--- config.mk ---
export PLATFORM = asap7
export DESIGN_NAME = dsp_sub_simd
export DESIGN_NICKNAME = d
export VERILOG_FILES = /design/src/rtl/dsp_sub_simd.sv
export SDC_FILE = /design/constraint.sdc
export NUM_CORES = 1
export LEC_CHECK = 0
export ABC_AREA = 1
export BUFFER_PORTS_ARGS = -buffer_cell BUFx2_ASAP7_75t_R
export CORE_AREA = 1 1 16.6 16.8
export CORNER = BC
export CTS_CLUSTER_DIAMETER = 10
export DETAILED_ROUTE_END_ITERATION = 7
export DIE_AREA = 0 0 17.6 17.8
export PLACE_DENSITY = 0.81
export SETUP_SLACK_MARGIN = 10.0
export SLEW_MARGIN = 10
export SYNTH_ARGS = -nofsm -noshare
export SYNTH_HDL_FRONTEND = slang
export SYNTH_SLANG_ARGS = --single-unit
--- constraint.sdc ---
# times in ps, capacitances in fF
create_clock -name clock -period 300 [get_ports clock]
set_input_delay 75 -clock clock [delete_from_list [all_inputs] [get_ports clock]]
set_output_delay 75 -clock clock [all_outputs]
set_load 3 [all_outputs]
--- src/rtl/dsp_sub_simd.sv ---
// rtl/dsp_sub_simd.sv - elastic two-stage SIMD lane subtractor (optional borrow outputs via DSP_SUB_BORROW_EN)
module dsp_sub_simd #(
    parameter int width = 12,
    parameter int lanes = 4
) (
    input  logic                   clock,
    input  logic                   reset,
    input  logic                   in_valid,
    output logic                   in_ready,
    input  logic [lanes*width-1:0] a,
    input  logic [lanes*width-1:0] b,
    output logic                   out_valid,
    input  logic                   out_ready,
    output logic [lanes*width-1:0] y
`ifdef DSP_SUB_BORROW_EN
    ,
    output logic [lanes-1:0]       borrow
`endif
);

    localparam int W = lanes * width;

    // Only the DSP SIMD packings ONE48/TWO24/FOUR12-style are supported
    generate
        if (!((lanes == 1) || (lanes == 2) || (lanes == 4)) || (width < 1) || (lanes * width > 48)) begin : g_bad_cfg
            $error("dsp_sub_simd: illegal lanes/width combination");
        end
    endgenerate

    // S1: operand registers; S2: result register
    logic [W-1:0]     a_q, a_d;
    logic [W-1:0]     b_q, b_d;
    logic             v1_q, v1_d;
    logic [W-1:0]     y_q, y_d;
    logic             v2_q, v2_d;
    logic [W-1:0]     diff;
    logic             accept;
    logic             advance;
    logic             consume;
`ifdef DSP_SUB_BORROW_EN
    logic [lanes-1:0] borrow_q, borrow_d;
    logic [lanes-1:0] lane_borrow;
`endif

    // Room exists unless both stages are full and the consumer is stalling
    assign in_ready  = reset && (!v1_q || !v2_q || out_ready);
    assign out_valid = v2_q;
    assign y         = y_q;
`ifdef DSP_SUB_BORROW_EN
    assign borrow    = borrow_q;
`endif

    // Per-lane wrap-around difference; lanes are sliced so no borrow crosses a boundary
    always_comb begin
        diff = '0;
`ifdef DSP_SUB_BORROW_EN
        lane_borrow = '0;
`endif
        for (int i = 0; i < lanes; i++) begin
            diff[i*width +: width] = a_q[i*width +: width] - b_q[i*width +: width];
`ifdef DSP_SUB_BORROW_EN
            lane_borrow[i] = a_q[i*width +: width] < b_q[i*width +: width];
`endif
        end
    end

    // Handshake bookkeeping and next-state for both pipeline stages
    always_comb begin
        accept  = in_valid && in_ready;
        advance = v1_q && (!v2_q || out_ready);
        consume = v2_q && out_ready;

        a_d  = a_q;
        b_d  = b_q;
        v1_d = v1_q;
        y_d  = y_q;
        v2_d = v2_q;
`ifdef DSP_SUB_BORROW_EN
        borrow_d = borrow_q;
`endif

        if (accept) begin
            a_d  = a;
            b_d  = b;
            v1_d = 1'b1;
        end else if (advance) begin
            v1_d = 1'b0;
        end

        if (advance) begin
            y_d  = diff;
            v2_d = 1'b1;
`ifdef DSP_SUB_BORROW_EN
            borrow_d = lane_borrow;
`endif
        end else if (consume) begin
            v2_d = 1'b0;
        end
    end

    // State registers; reset discards any in-flight vectors
    always_ff @(posedge clock) begin
        if (!reset) begin
            a_q  <= '0;
            b_q  <= '0;
            v1_q <= 1'b0;
            y_q  <= '0;
            v2_q <= 1'b0;
`ifdef DSP_SUB_BORROW_EN
            borrow_q <= '0;
`endif
        end else begin
            a_q  <= a_d;
            b_q  <= b_d;
            v1_q <= v1_d;
            y_q  <= y_d;
            v2_q <= v2_d;
`ifdef DSP_SUB_BORROW_EN
            borrow_q <= borrow_d;
`endif
        end
    end

endmodule
==> results of run 1 <==
[cells in the mapped netlist]
library cell / instances / area (µm²)
OR4x1: 3 / 0.3062
XNOR2x2: 20 / 3.208
DFFHQNx1: 146 / 42.57
AOI22x1: 4 / 0.5832
NAND3x1: 4 / 0.6415
MAJx2: 13 / 1.706
FAx1: 4 / 0.8165
BUFx4f: 1 / 0.1166
NOR2x2: 2 / 0.2916
BUFx12f: 3 / 0.7873
OR2x2: 13 / 1.137
AND2x2: 3 / 0.2624
NAND2x2: 1 / 0.1458
AND2x4: 1 / 0.1458
OAI21x1: 27 / 3.149
NAND2x1: 92 / 8.048
AO21x1: 69 / 6.036
AOI21x1: 79 / 9.215
NOR2x1: 62 / 5.424
BUFx6f: 6 / 0.8748
BUFx2: 34 / 2.479
OA211x2: 36 / 4.199
OA21x2: 60 / 6.124
INVx2: 2 / 0.1166
AND3x1: 65 / 5.686
XOR2x2: 43 / 6.896
INVx1: 160 / 6.998
AO21x2: 16 / 1.633
[metal layers]
layer	part of all wire	routed length, µm	GRT usage	vias to the layer above
M1	-	-	-	3391
M2	0.38	841	0.1945	4246
M3	0.49	1080	0.1751	385
M4	0.093	204	0.03136	88
M5	0.032	70	0.02287	0
M6	0	0	0	0
M7	0	0	0	-
[registers in the layout, indices dropped and copies added (netlist names)]
name       cells
v1_q           1
y             48
out_valid      1
a_q           48
b_q           48
[kinds of logic after synthesis]
family,count (synthesis)
AO/OA/AOI/OAI,291
buffers and inverters,206
flip-flops,146
adder cells (fa/ha/maj),17
XOR/XNOR,63
AND/OR/NAND/NOR,246
[per-stage QoR]
step,instance area (µm²),hold slack [ps],total power (W),instances
detailed placement,130.8,39.87,0.001537,1200
CTS,137.1,22.93,0.002385,1232
global route,137.1,20.53,0.002437,1232
finish,137.1,24.46,0.002372,1232
global placement,130.8,39.41,0.001532,1200
floorplan,119.6,35.13,0.001447,969
[worst max-delay path by stage]
| stage | from | to | slack (ps) | depth (start not counted) |
|---|---|---|---|---|
| after global placement | out_ready | a_q[41] | 51 | 8 |
| after detailed placement | out_ready | a_q[41] | 51 | 8 |
| final | out_valid | in_ready | 48 | 4 |
| after floorplan | out_ready | a_q[4] | 91 | 8 |
| after CTS | out_valid | in_ready | 47 | 4 |
| after global routing | out_valid | in_ready | 42 | 4 |
[power groups by stage]
stage | registers, W | clock network [W] | logic, W
final | 0.000854 | 0.000858 | 0.000659
after global routing | 0.000857 | 0.000889 | 0.000691
after detailed placement | 0.000876 | 0 | 0.000662
after floorplan | 0.000871 | 0 | 0.000576
after global placement | 0.000875 | 0 | 0.000656
after CTS | 0.000855 | 0.000867 | 0.000663
[area by class of cell]
| type | instances | share of cell area |
|---|---|---|
| tap | 116 | 0.02468 |
| clock inverter | 6 | 0.004255 |
| sequential | 146 | 0.3106 |
| inverter | 162 | 0.05202 |
| clock buffer | 26 | 0.04117 |
| multi-input combinational | 617 | 0.4790 |
| timing repair buffer | 159 | 0.08819 |
[critical path, cell delays in order (launching register included)]
cell      delay (ps)
DFFHQNx1          47
NOR2x2            19
AND2x4            20
NOR2x2             9
BUFx2             19
==> results.json, run 1 <==
{
  "status": "finished, final reports clean",
  "area_growth_pct": 14.59,
  "yosysUniqueCellTypes": 28,
  "first_pass_iters": 2,
  "dp_hpwl_mm": 1.665,
  "ys_seq_elements": 146,
  "grt_first_pass_wirelength_mm": 3.569,
  "wl_mm": 2.196,
  "leakage_nw": 87.39,
  "die_y_um": 17.80,
  "holdBufCountCts": 0,
  "p_sw_w": 0.0007056,
  "vias": 8110,
  "swShare": 0.2975,
  "cts_sinks": 146,
  "reg2reg_from": "v1_q",
  "fmax_mhz": 3971,
  "worst_ep_arrival_time_ps": 177,
  "crit_type": "reg -> out",
  "viasPerCell": 6.583,
  "power.density_nw_per_um2": 17310,
  "crit_path_end_kind": "output pin",
  "clk_path_buf_depth": 2,
  "grt_setup_unrepaired": "no",
  "drive_gt1_frac": 0.3602,
  "synth_area_um2": 119.6,
  "cts-htree-levels": 4,
  "synthAdderAreaFrac": 0.02109,
  "post_drt_wl_per_cell_um": 1.782,
  "tightest_slew_ps": 122.0,
  "nFillCells": 1299,
  "gp_congestion": 0.5283,
  "setup_viol": 0,
  "numCtsBuffers": 17,
  "drcViolationCount": 0,
  "nets": 1207,
  "p_seq_frac": 0.360,
  "multi_input_area_um2": 65.65,
  "cts_tree": "done",
  "drv_cap": 0,
  "clkTransAtPathRegs_ps": 14,
  "pre_cts_slack_ps": 50.69,
  "grt_max_degree": 71,
  "finalWorstSetupSlack_ps": 48.19,
  "layout_commonest_cell": "INVx1",
  "grt-ovfl-total": 0,
  "synth-seq-area-share": 0.3560,
  "crit_fanout": 6,
  "r2r_end": "a_q[43]",
  "ff2ff_setup_slack_ps": 86,
  "setup_tns_ps": 0,
  "relSlewSlack": 0.6186,
  "synth_warnings": 1,
  "num_rows": 58,
  "slew_viol_final": 0,
  "period_share": 0.8394,
  "final_util": 0.5627,
  "r2r.worst_path.cells": 7,
  "syn-num-nets": 1073,
  "grt_use_total": 0.08671,
  "cts_setup_buffers": 0,
  "worstHoldPathType": "in -> reg",
  "core-area_um2": 243.5,
  "synth-compound-area-share": 0.2587,
  "ff_latch_area_um2": 42.57,
  "hold_path_end": "a_q[27]",
  "hold_start": "a[27]",
  "combPwrFrac": 0.278,
  "post_cts_resized": 0,
  "io_buffers": 149,
  "initial_core_util": 0.4911,
  "crit_required_ps": 225,
  "synth_comb_area_leader": "compound AO/OA/AOI/OAI gates",
  "synth_xor_xnor_area_share": 0.08448,
  "postSynthCellCount": 969,
  "synth-simple-area-share": 0.1847,
  "drt_iter0_markers": 129,
  "clk_latency_ps": 62,
  "period_minus_slack_ps": 251.8,
  "syn_area_per_cell_um2": 0.1234,
  "fin_worst_skew_ps": 4.532,
  "hold_depth": 2,
  "ant_nets": 0,
  "grt_pass1_vias": 7743,
  "die_w_um": 17.60,
  "layout_common_cells": "159 x INVx1, 151 x BUFx2, 146 x DFFHQNx1",
  "final_hold_viol_count": 0,
  "num_io_pins": 150,
  "clockPowerShare": 0.362,
  "intPower_w": 0.001666,
  "root_buffer": "BUFx4",
  "worst_setup_path_start_kind": "flip-flop",
  "ir_worst_vdd_v": 0.005197,
  "num_antenna_cells": 0,
  "die_area_um2": 313.3
}
Note: power is estimated with default switching activity, not from simulation.
==> run 2, diff against run 1 <==
--- a/config.mk
+++ b/config.mk
@@ -12,7 +12,7 @@
 export CTS_CLUSTER_DIAMETER = 10
 export DETAILED_ROUTE_END_ITERATION = 7
 export DIE_AREA = 0 0 17.6 17.8
-export PLACE_DENSITY = 0.81
+export PLACE_DENSITY = 0.83
 export SETUP_SLACK_MARGIN = 10.0
 export SLEW_MARGIN = 10
 export SYNTH_ARGS = -nofsm -noshare
==> constraint.sdc (replaced) <==
# times in ps, capacitances in fF
create_clock -name clock -period 210 [get_ports clock]
set_input_delay 52.5 -clock clock [delete_from_list [all_inputs] [get_ports clock]]
set_output_delay 52.5 -clock clock [all_outputs]
set_load 3 [all_outputs]
==> run 2 against run 1 <==
- highest routed layer unchanged
- worst hold slack got worse by 21 ps
- critical path type unchanged
- routed wire length increased by 5.1%
- flip-flop and latch count unchanged
- sequential power increased by 43%
- design area increased by 2.1%
- the flow now finishes with violations (setup timing)
- via count increased by 4.2%
==> results.json, run 2 (same netlist as run 1, synthesis figures left out) <==
{
  "status": "finished with violations",
  "violations": "setup timing",
  "die_w_um": 17.60,
  "r2r.worst_path.cells": 9,
  "wl_mm": 2.309,
  "num_rows": 58,
  "grt_pass1_vias": 8273,
  "worst_ep_arrival_time_ps": 168,
  "slew_viol_final": 0,
  "drt_iter0_markers": 128,
  "vias": 8454,
  "cts_sinks": 146,
  "drive_gt1_frac": 0.3821,
  "crit_path_end_kind": "output pin",
  "r2r_end": "a_q[31]",
  "fmax_mhz": 4538,
  "finalWorstSetupSlack_ps": -10.36,
  "reg2reg_from": "out_valid",
  "nets": 1247,
  "first_pass_iters": 4,
  "gp_congestion": 0.5332,
  "fin_total_pwr_w": 0.003208,
  "pre_cts_slack_ps": 4.624,
  "relSlewSlack": 0.8011,
  "num_io_pins": 150,
  "ir_worst_vdd_v": 0.008143,
  "clk_latency_ps": 62,
  "core-area_um2": 243.5,
  "hold_start": "b[26]",
  "wl_m3_mm": 1.135,
  "drcViolationCount": 0,
  "hold_depth": 2,
  "die_y_um": 17.80,
  "cts-htree-levels": 4,
  "num_antenna_cells": 0,
  "period_minus_slack_ps": 220.4,
  "final_hold_viol_count": 0,
  "tightest_slew_ps": 63.66,
  "hold_path_end": "b_q[26]",
  "ant_nets": 0,
  "clk_path_buf_depth": 2,
  "dp_hpwl_mm": 1.766,
  "period_share": 1.049,
  "fin_worst_skew_ps": 4.386,
  "crit_type": "reg -> out",
  "clkTransAtPathRegs_ps": 13,
  "crit_fanout": 2,
  "grt_use_total": 0.09230,
  "io_buffers": 149,
  "root_buffer": "BUFx4",
  "area_growth_pct": 17.01,
  "initial_core_util": 0.4911,
  "crit_required_ps": 158,
  "route.m4.wl_um": 205,
  "layout_common_cells": "165 x BUFx2, 158 x INVx1, 146 x DFFHQNx1",
  "worstHoldPathType": "in -> reg",
  "ff2ff_setup_slack_ps": 18,
  "final_util": 0.5746,
  "die_area_um2": 313.3,
  "numCtsBuffers": 17,
  "grt-ovfl-total": 0,
  "viasPerCell": 6.657,
  "setup_viol": 1,
  "layout_commonest_cell": "BUFx2",
  "grt_setup_unrepaired": "yes",
  "cts_tree": "done",
  "grt_first_pass_wirelength_mm": 3.773,
  "power.density_nw_per_um2": 22930,
  "worst_setup_path_start_kind": "flip-flop",
  "post_drt_wl_per_cell_um": 1.818,
  "drv_cap": 0,
  "leakage_nw": 90.34,
  "grt_max_degree": 43,
  "wirelength_m2_um": 859
}
run 2: cell count changes in the layout (fill, tap and decap cells not counted), sizes merged:
cell,previous run,this run
BUF,185,222
INV,168,169
run 2: worst max-delay path by stage:
stage | to | depth (start not counted) | start | slack, ps
finish | in_ready | 5 | out_valid | -10
global route | in_ready | 5 | out_valid | -18
CTS | in_ready | 5 | out_valid | -10
detailed placement | b_q[34] | 9 | out_ready | 5
global placement | b_q[37] | 9 | out_ready | 6
floorplan | a_q[4] | 8 | out_ready | 23
run 2: per-stage QoR:
stage / hold WS, ps / setup TNS [ps] / cell area (µm²) / std cells
2_1_floorplan: 35.13 / 0 / 119.6 / 969
3_3_place_gp: 39.62 / 0 / 133.4 / 1220
3_5_place_dp: 40.27 / 0 / 133.4 / 1220
4_1_cts: 0.02195 / -10.50 / 139.7 / 1267
5_1_grt: 0.2233 / -17.64 / 139.9 / 1270
6_report: 3.803 / -10.36 / 139.9 / 1270
run 2: cell type report:
class / instances / area, µm²
inverters: 162 / 7.144
clock inverters: 7 / 0.5686
fillers: 1273 / 103.6
multi-input cells: 617 / 65.65
well taps: 116 / 3.383
flip-flops and latches: 146 / 42.57
repair buffers: 199 / 16.24
clock buffers: 23 / 4.374
run 2: report_power, final:
| part | switching, W | total, W | internal (W) |
|---|---|---|---|
| Clock | 0.000422 | 0.00101 | 0.000592 |
| Combinational | 0.000506 | 0.000976 | 0.000470 |
| Sequential | 0.0000645 | 0.00122 | 0.00115 |
run 2: critical path: stages, from the launching register on:
cell      delay (ps)
DFFHQNx1          44
NOR2x2            13
AND2x4            16
NOR2x2             7
BUFx3             13
BUFx6f            12
run 2: repair_timing:
action                                  CTS  global route
resized for setup                         3             2
endpoints found under the setup margin    1             2
pin swaps                                 1             2
setup buffers                             2             1
hold endpoints to repair                 15             2
hold buffers                             15             2
run 2: metal layers:
layer  part of all wire  up-vias  GRT usage
M7                    0        -          0
M5                0.047        0    0.03348
M4                0.089      107    0.02820
M3                 0.49      390     0.1867
M6                    0        0          0
M1                    -     3469          -
M2                 0.37     4488     0.2030
==> run 3, diff against run 2 <==
--- a/config.mk
+++ b/config.mk
@@ -6,13 +6,14 @@
 export NUM_CORES = 1
 export LEC_CHECK = 0
 export ABC_AREA = 1
+export ABC_CLOCK_PERIOD_IN_PS = 275
 export BUFFER_PORTS_ARGS = -buffer_cell BUFx2_ASAP7_75t_R
 export CORE_AREA = 1 1 16.6 16.8
 export CORNER = BC
 export CTS_CLUSTER_DIAMETER = 10
 export DETAILED_ROUTE_END_ITERATION = 7
 export DIE_AREA = 0 0 17.6 17.8
-export PLACE_DENSITY = 0.83
+export PLACE_DENSITY = 0.81
 export SETUP_SLACK_MARGIN = 10.0
 export SLEW_MARGIN = 10
 export SYNTH_ARGS = -nofsm -noshare
==> constraint.sdc (replaced) <==
# times in ps, capacitances in fF
create_clock -name clock -period 275 [get_ports clock]
set_input_delay 68.75 -clock clock [delete_from_list [all_inputs] [get_ports clock]]
set_output_delay 68.75 -clock clock [all_outputs]
set_load 3 [all_outputs]
==> run 3 against run 2 <==
- the flow now finishes without violations
- core utilization shrank 1.0 points
- via count shrank 3.3%
- global-route usage shrank 0.43 points
- sequential power shrank 24%
- flip-flop and latch count is the same
- critical endpoint unchanged
- highest routed layer unchanged
==> results.json, run 3 (same netlist as run 1, synthesis figures left out) <==
{
  "p_sw_w": 0.0007696,
  "combPwrFrac": 0.281,
  "finalWorstSetupSlack_ps": 29.64,
  "num_io_pins": 150,
  "worst_setup_path_start_kind": "flip-flop",
  "initial_core_util": 0.4911,
  "power.density_nw_per_um2": 18690,
  "cts_tree": "done",
  "setup_viol": 0,
  "slew_viol_final": 0,
  "ff_latch_area_um2": 42.57,
  "clk_latency_ps": 63,
  "drcViolationCount": 0,
  "period_minus_slack_ps": 245.4,
  "fin_total_pwr_w": 0.002569,
  "clkTransAtPathRegs_ps": 14,
  "final_hold_viol_count": 0,
  "wirelength_m2_um": 839,
  "cts-htree-levels": 4,
  "drt_iter0_markers": 145,
  "crit_buf_inv": 1,
  "p_seq_frac": 0.363,
  "grt_max_degree": 88,
  "core-area_um2": 243.5,
  "finalNonFillerCells": 1232,
  "num_antenna_cells": 0,
  "ant_nets": 0,
  "post_cts_resized": 0,
  "area_growth_pct": 14.97,
  "crit_required_ps": 206,
  "highest_layer": "M5",
  "worstHoldPathType": "in -> reg",
  "crit_family": "simple AND/OR/NAND/NOR gates",
  "drive_gt1_frac": 0.3602,
  "layout_common_cells": "159 x INVx1, 150 x BUFx2, 146 x DFFHQNx1",
  "path_cells": "NOR2x2, AND2x4, NOR2x2, BUFx2",
  "first_pass_iters": 2,
  "die_y_um": 17.80,
  "nFillCells": 1273,
  "grt_use_total": 0.08796,
  "slowest_stage": "DFFHQNx1",
  "swShare": 0.2995,
  "worst_ep_arrival_time_ps": 177,
  "placedCellCount": 1200,
  "layout_commonest_cell": "INVx1",
  "numCtsBuffers": 17,
  "num_rows": 58,
  "drv_cap": 0,
  "cts_setup_buffers": 0,
  "grt_pass1_vias": 7839,
  "cpMostUsedCell": "NOR2x2",
  "crit_path_end_kind": "output pin",
  "gp_congestion": 0.5371,
  "cts_sinks": 146,
  "wl_mm": 2.216,
  "pre_cts_slack_ps": 37.65,
  "holdBufCountCts": 0,
  "clockPowerShare": 0.356,
  "io_buffers": 149,
  "grt_first_pass_wirelength_mm": 3.610,
  "root_buffer": "BUFx4",
  "vias": 8176,
  "clk_path_buf_depth": 2,
  "viasPerCell": 6.636,
  "route.m4.wl_um": 206,
  "grt-ovfl-total": 0,
  "leakage_nw": 87.89,
  "nets": 1207,
  "dp_hpwl_mm": 1.664,
  "tightest_slew_ps": 102.0,
  "die_w_um": 17.60,
  "setup_tns_ps": 0,
  "post_drt_wl_per_cell_um": 1.799,
  "ir_worst_vdd_v": 0.006605,
  "cpPeakStageDelay_ps": 46,
  "grt_setup_unrepaired": "no",
  "intPower_w": 0.001800,
  "relSlewSlack": 0.6813,
  "fin_worst_skew_ps": 4.961,
  "wl_m3_mm": 1.101,
  "die_area_um2": 313.3,
  "status": "finished, final reports clean",
  "crit_type": "reg -> out",
  "multi_input_area_um2": 65.65,
  "crit_fanout": 6,
  "fmax_mhz": 4076,
  "period_share": 0.8922
}
run 3: changes by cell type in the layout (fill, tap and decap cells not counted), sizes merged:
cell	delta
INV	-1
BUF	-38
CKINVDC	+1
run 3: final timing paths:
path | start | to | slack, ps | cells past startpoint
setup / recovery | out_valid | in_ready | 30 | 4
hold / removal | a[27] | a_q[27] | 18 | 2
setup reg to reg | v1_q | a_q[43] | 61 | 7
hold reg to reg | y[36] | y[36] | 39 | 1
run 3: stage by stage:
step                      utilization  hold slack [ps]  area (µm²)
after floorplan                     -            35.13       119.6
after global placement         0.5389            39.09       131.2
after detailed placement       0.5389            38.85       131.2
after CTS                      0.5646            16.60       137.5
after global routing           0.5646            14.73       137.5
final                          0.5646            17.77       137.5
run 3: final cells by class:
class	count	share of cell area
Clock buffer	25	0.03966
Sequential cell	146	0.3096
Inverter	162	0.05185
Tap cell	116	0.02460
Timing Repair Buffer	159	0.09087
Multi-Input combinational cell	617	0.4775
Clock inverter	7	0.005938
run 3: power by group through the flow:
| stage | registers (W) | clock network [W] | logic (W) |
|---|---|---|---|
| floorplan | 0.000951 | 0 | 0.000628 |
| global placement | 0.000954 | 0 | 0.000718 |
| detailed placement | 0.000955 | 0 | 0.000724 |
| CTS | 0.000932 | 0.000922 | 0.000726 |
| global route | 0.000935 | 0.000948 | 0.000756 |
| finish | 0.000932 | 0.000915 | 0.000722 |
run 3: worst reg2reg max path: stages, from the launching register on:
cell,delay (ps)
DFFHQNx1,48
INVx1,16
AND2x4,18
NOR2x2,9
NAND2x2,15
BUFx24,28
AND3x1,61
AO21x2,12
run 3: routing by layer:
layer / vias up / global-route usage
M5: 0 / 0.02364
M4: 84 / 0.02884
M6: 0 / 0
M7: - / 0
M2: 4309 / 0.1978
M3: 392 / 0.1791
M1: 3391 / -
